[src/rtl/bp_replace.sv]
// bp_replace: bad-pixel replacement stage with a one-line buffer.
// Each flagged pixel is replaced with a value built from its already-corrected
// left (L) and upper (U) neighbours. Per-frame bad-pixel totals are reported
// when the frame ends.
// Ports:
//   i_clk, i_rst_n      clock, asynchronous active-low reset
//   i_data/i_hs/i_vs    corrected pixel stream (i_hs = pixel valid, i_vs = frame)
//   i_bp_type           current pixel is bad (qualified by i_hs)
//   i_bypass            disable replacement, sampled at i_vs rising edge
//   o_data/o_hs/o_vs    output stream, fixed 2-cycle latency
//   o_bp_cnt/_vld       bad-pixel count of the last completed frame + update pulse
module bp_replace #(
    parameter int unsigned IMAGE_WIDE_LENGTH = 256,
    parameter int unsigned IMAGE_HIGH_LENGTH = 192,
    parameter int unsigned DW                = 16
) (
    input  logic          i_clk,
    input  logic          i_rst_n,
    input  logic [DW-1:0] i_data,
    input  logic          i_hs,
    input  logic          i_vs,
    input  logic          i_bp_type,
    input  logic          i_bypass,
    output logic [DW-1:0] o_data,
    output logic          o_hs,
    output logic          o_vs,
    output logic [15:0]   o_bp_cnt,
    output logic          o_bp_cnt_vld
);

    localparam int unsigned CW = $clog2(IMAGE_WIDE_LENGTH);
    localparam int unsigned RW = $clog2(IMAGE_HIGH_LENGTH);
    localparam int unsigned BW = 16;
    localparam logic [CW-1:0] COL_MAX = CW'(IMAGE_WIDE_LENGTH - 1);
    localparam logic [RW-1:0] ROW_MAX = RW'(IMAGE_HIGH_LENGTH - 1);
    localparam logic [BW-1:0] CNT_MAX = {BW{1'b1}};

    // Frame/line tracking
    logic          vs_prev_q, vs_prev_d;
    logic          hs_prev_q, hs_prev_d;
    logic          frame_active_q, frame_active_d;
    logic          bypass_q, bypass_d;
    logic [CW-1:0] col_q, col_d;
    logic          col_ovf_q, col_ovf_d;
    logic [RW-1:0] row_q, row_d;
    logic [BW-1:0] cnt_q, cnt_d;

    // Stage 1: registered input alongside the line-buffer read
    logic [DW-1:0] s1_data_q, s1_data_d;
    logic          s1_hs_q, s1_hs_d;
    logic          s1_vs_q, s1_vs_d;
    logic          s1_bad_q, s1_bad_d;
    logic          s1_row_nz_q, s1_row_nz_d;
    logic          s1_col_nz_q, s1_col_nz_d;
    logic          s1_wr_q, s1_wr_d;
    logic [CW-1:0] s1_col_q, s1_col_d;

    // Stage 2: output registers, left-neighbour register, line-buffer write port
    logic [DW-1:0] l_q, l_d;
    logic [DW-1:0] o_data_q, o_data_d;
    logic          o_hs_q, o_hs_d;
    logic          o_vs_q, o_vs_d;
    logic          wr_en_q, wr_en_d;
    logic [CW-1:0] wr_col_q, wr_col_d;
    logic [BW-1:0] o_bp_cnt_q, o_bp_cnt_d;
    logic          o_bp_cnt_vld_q, o_bp_cnt_vld_d;

    logic [DW-1:0] lb_rd_q;
    logic [DW-1:0] line_mem [IMAGE_WIDE_LENGTH];

    logic          vs_rise_c, vs_fall_c, hs_fall_c, bp_hit_c;
    logic [BW-1:0] cnt_inc_c;
    logic [DW:0]   sum_c;
    logic [DW-1:0] repl_c;

    assign vs_rise_c = i_vs & ~vs_prev_q;
    assign vs_fall_c = ~i_vs & vs_prev_q;
    assign hs_fall_c = ~i_hs & hs_prev_q;
    assign bp_hit_c  = i_hs & i_bp_type & frame_active_q;
    assign cnt_inc_c = (bp_hit_c && (cnt_q != CNT_MAX)) ? cnt_q + BW'(1) : cnt_q;

    // Average of L and U in DW+1 bits, truncated
    assign sum_c = {1'b0, l_q} + {1'b0, lb_rd_q};

    // Replacement selection for the pixel in stage 1
    always_comb begin
        repl_c = s1_data_q;
        if (s1_bad_q) begin
            case ({s1_row_nz_q, s1_col_nz_q})
                2'b11:   repl_c = sum_c[DW:1];
                2'b01:   repl_c = l_q;
                2'b10:   repl_c = lb_rd_q;
                default: repl_c = s1_data_q;
            endcase
        end
    end

    // Next-state logic
    always_comb begin
        vs_prev_d      = i_vs;
        hs_prev_d      = i_hs;
        frame_active_d = frame_active_q;
        bypass_d       = bypass_q;
        col_d          = col_q;
        col_ovf_d      = col_ovf_q;
        row_d          = row_q;
        cnt_d          = cnt_inc_c;
        o_bp_cnt_d     = o_bp_cnt_q;
        o_bp_cnt_vld_d = 1'b0;

        // Column counter saturates; pixels after the last column are flagged overflow
        if (i_hs) begin
            if (col_q == COL_MAX) begin
                col_ovf_d = 1'b1;
            end else begin
                col_d = col_q + CW'(1);
            end
        end else if (hs_fall_c) begin
            col_d     = '0;
            col_ovf_d = 1'b0;
        end

        if (vs_rise_c) begin
            row_d = '0;
        end else if (hs_fall_c && (row_q != ROW_MAX)) begin
            row_d = row_q + RW'(1);
        end

        if (vs_rise_c) begin
            frame_active_d = 1'b1;
            bypass_d       = i_bypass;
        end else if (vs_fall_c) begin
            frame_active_d = 1'b0;
        end

        // Frame end: publish the count including a bad pixel in this same cycle
        if (vs_fall_c) begin
            cnt_d = '0;
            if (frame_active_q) begin
                o_bp_cnt_d     = cnt_inc_c;
                o_bp_cnt_vld_d = 1'b1;
            end
        end

        s1_data_d   = i_data;
        s1_hs_d     = i_hs;
        s1_vs_d     = i_vs;
        s1_bad_d    = bp_hit_c & ~bypass_q & ~col_ovf_q;
        s1_row_nz_d = (row_q != '0);
        s1_col_nz_d = (col_q != '0);
        s1_wr_d     = i_hs & ~col_ovf_q;
        s1_col_d    = col_q;

        o_data_d = repl_c;
        o_hs_d   = s1_hs_q;
        o_vs_d   = s1_vs_q;
        // L only follows valid pixels so blank cycles do not disturb it
        l_d      = s1_hs_q ? repl_c : l_q;
        wr_en_d  = s1_hs_q & s1_wr_q;
        wr_col_d = s1_col_q;
    end

    // State registers
    always_ff @(posedge i_clk or negedge i_rst_n) begin
        if (!i_rst_n) begin
            // vs_prev resets high so a reset in mid-frame cannot fake a rising edge
            vs_prev_q      <= 1'b1;
            hs_prev_q      <= 1'b0;
            frame_active_q <= 1'b0;
            bypass_q       <= 1'b0;
            col_q          <= '0;
            col_ovf_q      <= 1'b0;
            row_q          <= '0;
            cnt_q          <= '0;
            s1_data_q      <= '0;
            s1_hs_q        <= 1'b0;
            s1_vs_q        <= 1'b0;
            s1_bad_q       <= 1'b0;
            s1_row_nz_q    <= 1'b0;
            s1_col_nz_q    <= 1'b0;
            s1_wr_q        <= 1'b0;
            s1_col_q       <= '0;
            l_q            <= '0;
            o_data_q       <= '0;
            o_hs_q         <= 1'b0;
            o_vs_q         <= 1'b0;
            wr_en_q        <= 1'b0;
            wr_col_q       <= '0;
            o_bp_cnt_q     <= '0;
            o_bp_cnt_vld_q <= 1'b0;
        end else begin
            vs_prev_q      <= vs_prev_d;
            hs_prev_q      <= hs_prev_d;
            frame_active_q <= frame_active_d;
            bypass_q       <= bypass_d;
            col_q          <= col_d;
            col_ovf_q      <= col_ovf_d;
            row_q          <= row_d;
            cnt_q          <= cnt_d;
            s1_data_q      <= s1_data_d;
            s1_hs_q        <= s1_hs_d;
            s1_vs_q        <= s1_vs_d;
            s1_bad_q       <= s1_bad_d;
            s1_row_nz_q    <= s1_row_nz_d;
            s1_col_nz_q    <= s1_col_nz_d;
            s1_wr_q        <= s1_wr_d;
            s1_col_q       <= s1_col_d;
            l_q            <= l_d;
            o_data_q       <= o_data_d;
            o_hs_q         <= o_hs_d;
            o_vs_q         <= o_vs_d;
            wr_en_q        <= wr_en_d;
            wr_col_q       <= wr_col_d;
            o_bp_cnt_q     <= o_bp_cnt_d;
            o_bp_cnt_vld_q <= o_bp_cnt_vld_d;
        end
    end

    // Line buffer: read at the stage-0 column, write stage-2 output at its column
    always_ff @(posedge i_clk) begin
        lb_rd_q <= line_mem[col_q];
        if (wr_en_q) begin
            line_mem[wr_col_q] <= o_data_q;
        end
    end

    assign o_data       = o_data_q;
    assign o_hs         = o_hs_q;
    assign o_vs         = o_vs_q;
    assign o_bp_cnt     = o_bp_cnt_q;
    assign o_bp_cnt_vld = o_bp_cnt_vld_q;

endmodule
[config.mk]
export PLATFORM = asap7
export DESIGN_NAME = bp_replace
export DESIGN_NICKNAME = d
export VERILOG_FILES = /design/src/rtl/bp_replace.sv
export SDC_FILE = /design/constraint.sdc
export NUM_CORES = 2
export LEC_CHECK = 0
export ABC_AREA = 0
export BUFFER_PORTS_ARGS = -buffer_cell BUFx2_ASAP7_75t_R
export CAP_MARGIN = 40
export CORE_MARGIN = 0.5
export CORE_UTILIZATION = 35
export CORNER = WC
export CTS_BUF_LIST = BUFx2_ASAP7_75t_R
export DETAILED_ROUTE_END_ITERATION = 8
export PLACE_DENSITY_LB_ADDON = 0.2
export SLEW_MARGIN = 20
export SYNTH_ARGS = -nofsm -noshare
export SYNTH_HDL_FRONTEND = slang
export SYNTH_SLANG_ARGS = --single-unit
[constraint.sdc]
# times in ps, capacitances in fF
create_clock -name i_clk -period 530 [get_ports i_clk]
set_input_delay 53 -clock i_clk [delete_from_list [all_inputs] [get_ports i_clk]]
set_output_delay 53 -clock i_clk [all_outputs]
set_load 0.5 [all_outputs]
# == Word-level counts from Yosys, hierarchy flattened ==
# Memories as Yosys holds them, arrays and structs flattened. A register that Yosys moved wholly into a read port is not among the register bits.
# Index checks and enable logic that the tools add are counted.
# word_totals
latchBits,0
ff_bits,126
in_bits,22
memories,1
ram_bits,4096
mem_bits_ro,0
wordCells,78
out_inout_bits,35
# memory_table
name,depth,width,read_ports,rd_ports_with_merged_regs,wr,line_no,rtl
line_mem,256,16,1,1,1,69,logic [DW-1:0] line_mem [IMAGE_WIDE_LENGTH];
# classes
add_sub_neg,4
n_bitwise,14
n_reduce_logical,10
order_cmp,0
multipliers,0
n_mux,18
n_div,0
shifts,0
eq_ne,8
# ops
op,count
16-bit 2-to-1 mux,3
16-bit case mux with 3 select lines,1
8-bit 2-to-1 mux,5
16-bit by 16-bit adder with 17-bit output,1
"16-bit by 1-bit adder with 16-bit output, second input constant",1
"8-bit by 1-bit adder with 8-bit output, second input constant",2
"16-bit inequality test, second input constant",1
8-bit nonzero test,2
1-bit bitwise AND,9
1-bit 2-to-1 mux,9
"8-bit == test, second input constant",1
"8-bit inequality test, second input constant",1
2-bit AND reduction,3
2-bit nonzero test,3
1-bit NOT,5
"2-bit == test, second input constant",2
"2-bit by 1-bit == test with 1-bit output, second input constant",1
1-bit logical AND,2
"2-bit by 1-bit inequality test with 1-bit output, second input constant",1
"2-bit inequality test, second input constant",1

# == Depth between registers and ports, before layout ==
# depth
depth_word,5
depth_mapped,13

# == Worst setup path before layout ==
# Ideal clock, no wire load.
# synth_path
path_kind,reg2reg
from,reg col_q[0]
to,reg lb_rd_q[2] (read register of line_mem)
path_slack_ps,-52.9
stages_incl_launch_ff,12
t_required_ps,501.7
synth_period_minus_slack_ps,582.9
arrival_ps,554.6
n_path_buf,3
path_cell_list,DFFASRHQNx1 > BUFx3 > BUFx3 > BUFx2 > AND2x2 > AO21x1 > AO222x2 > OA21x2 > OR3x1 > AOI211x1 > AO211x2 > OA221x2
# synth_rtl
item,line_no,rtl
"start, declared",43,"logic [CW-1:0] col_q, col_d;"
"start signal, assigned",196,col_q <= col_d;
"end, declared",68,logic [DW-1:0] lb_rd_q;

==> flow_summary.toml <==
[timing]
finClkSkew_ps = 44.9
finalWorstPathRequiredPeriod_ps = 756
fin_crit_sh = 1.43
timing.final.ws_setup_ps = -226
rsz0062_at_grt = "true"
worstMarginPinSlew_ps = 282
fmax_ghz = 1.32
drv_slew = 0
slew-limit-headroom = 0.120
setup_viol = 2969
hold_violations = 0

[outcome]
failed_checks = "negative setup slack"
status = "complete, but fails checks"

[pwr]
vdd_drop_max_mv = 2.22
total_power_mw = 16.8
p_per_area_nw_per_um2 = 5470
leakage_nw = 44500

[routing]
dr_wl_m4_um = 9280
wirelength_m2_um = 35800
route.m3.wl_um = 41500
wl_per_cell_um = 3.74
antenna_left = 0
post-route-drc-count = 0
drt-total-wl_um = 88500
drtIter0Drc = 4320
dr.pass1.iters = 5
viasPerCell = 8.77
via_count = 207748

[layout]
drive_gt1_frac = 0.464
final_util = 0.386
num_antenna_cells = 0
syn2layout_area_growth_pct = 9.93
fillers = 37915
nNetsFinal = 21982

[cts]
cts.path.max_buffers = 4
cts_max_level = 6
path_clk_slew_ps = 45
clkSinkCount = 4238
cts_buffers = 762
root_buffer = "BUFx2"
clk_latency_ps = 361
cts_tree = "built"

[floorplanning]
die-area_um2 = 8170
ios = 57
rows = 330
start_util = 0.351
coreArea_um2 = 7960
die_y_um = 90.4
fp.dieW_um = 90.4

[yosys]
synth_ff_type = "DFFHQNx1"
synth_top_area_frac = 0.429
synth_seq_cells = 4238
ys_types = 46
synth_area_leader_cell = "DFFHQNx1"
synth_common_cells = "OA21x2, NAND2x1, DFFHQNx1, BUFx2, AO21x1"
netlist_instances = 20710
syn_area_um2 = 2800
syn_avg_cell_area_um2 = 0.135
synthArstFlopShare = 0.0297
synth.area.top_cells = "DFFHQNx1, OA21x2, NAND2x1"
yosysMostFrequentCell = "OA21x2"
seq_area_frac_synth = 0.446
yosysWarnings = 1

[setup_path]
startpoint_type = "register"
worstSetupEndpointType = "register"
path_max_fanout = 8
crit_required_ps = 872
critPathKind = "reg2reg"
arrival_ps = 1098

[grt]
grt_max_degree = 55
grt_use_total = 0.121
grt_overflow = 0
grt_pass1_wl_um = 119000
grt_pass1_vias = 172312

[placed_design]
gp_congestion = 0.594
place_hpwl_um = 55400
port_buffers = 56

[run]
max-cap-violations = 0

[hold_path]
hp-class = "reg2reg"
[cells in the final DEF (no fill, tap or decap), types with 84 or more instances in the layout]
cell / n
OA21x2: 4323
NAND2x1: 4140
DFFHQNx1: 4112
BUFx2: 2257
AO21x1: 1417
OA211x2: 803
BUFx6f: 722
AND2x2: 538
OR2x2: 522
AND3x1: 474
OR3x1: 458
AO221x1: 440
BUFx3: 360
INVx1: 224
BUFx12f: 167
NAND2x2: 127
DFFASRHQNx1: 126
TIEHIx1: 126
AO32x1: 115
INVx2: 93
BUFx5: 84
[path summary, 6_finish.rpt]
path                              from     endpoint  slack (ps)  depth (start not counted)
max in group asynchronous      i_rst_n    vs_prev_q         287                         17
setup reg to reg              col_q[0]  lb_rd_q[14]        -226                         14
hold / removal             s1_col_q[6]  wr_col_q[6]          60                          1
min in group asynchronous      i_rst_n     row_q[5]          92                         17
setup / recovery              col_q[0]  lb_rd_q[14]        -226                         14
hold reg to reg            s1_col_q[6]  wr_col_q[6]          60                          1
[routing by layer]
layer | up-vias | GRT usage
M7 | - | 0
M6 | 4 | 0
M5 | 24 | 0.0182
M4 | 1449 | 0.0370
M3 | 11731 | 0.241
M2 | 120945 | 0.295
M1 | 73595 | -
[registers in the layout, indices dropped and copies added (netlist names), 8 cells and up]
name,count
wr_col_q,8
col_q,8
row_q,8
o_data,16
line_mem,4096
s1_data_q,16
lb_rd_q,16
o_bp_cnt,16
l_q,16
s1_col_q,8
cnt_q,16
[final cells by class]
type / instances / area (um2) / area share
inverter: 256 / 12.9 / 0.00421
timing repair inverter: 1 / 0.0583 / 0.0000190
sequential: 4238 / 1250 / 0.406
multi-input combinational: 14036 / 1390 / 0.452
tie: 126 / 5.51 / 0.00179
timing repair buffer: 2538 / 287 / 0.0934
clock inverter: 123 / 9.75 / 0.00317
clock buffer: 1208 / 88.1 / 0.0286
tap: 1158 / 33.8 / 0.0110
[what timing repair did]
item                                   4_1_cts  5_1_grt
pin swaps                                  107      100
hold buffers                               310        2
setup endpoints to repair                 2528     2789
setup buffers                              190       71
endpoints found under the hold margin      199        4
gates cloned                                72       58
[power by group]
group,total [mW],internal [mW],switching [mW],leakage (nW)
combinational,4.28,1.99,2.27,29300
sequential,7.85,7.68,0.157,13900
clock,4.67,1.82,2.85,1260
[worst max-delay path, stage by stage, from the launching register on]
cell and delay, ps:
DFFASRHQNx1 107, BUFx3 46, BUFx12f 34, NOR2x2 45
BUFx12f 43, BUFx12f 35, BUFx12f 32, BUFx12f 26
AO21x1 28, OR3x1 22, AO221x1 63, OA21x2 62
AOI211x1 56, BUFx6f 49, OR4x1 58
[cell families (layout without fill, tap and decap cells)]
family | after synthesis | count (layout) | synth area share
fa+ha+maj | 18 | 18 | 0.000871
compound gates | 7507 | 7507 | 0.287
xor+xnor | 43 | 43 | 0.00247
flops | 4238 | 4238 | 0.446
buf+inv | 2436 | 4126 | 0.0615
simple gates | 6467 | 6468 | 0.203
other cells | 1 | 126 | 0.0000156
[metrics by stage]
step                      area, um2  hold slack [ps]  instances  setup slack (ps)  TNS, ps
final                          3070             59.6      23684              -226   -58960
after global routing           3070             1.16      23684              -227   -67791
after CTS                      3050             2.00      23568              -209   -10209
after detailed placement       2870             59.9      21680              -229   -22490
after global placement         2870             60.0      21680              -230   -23346
after floorplan                2800             10.2      20835             -41.8     -570
Power figures use the tool's default switching activity.
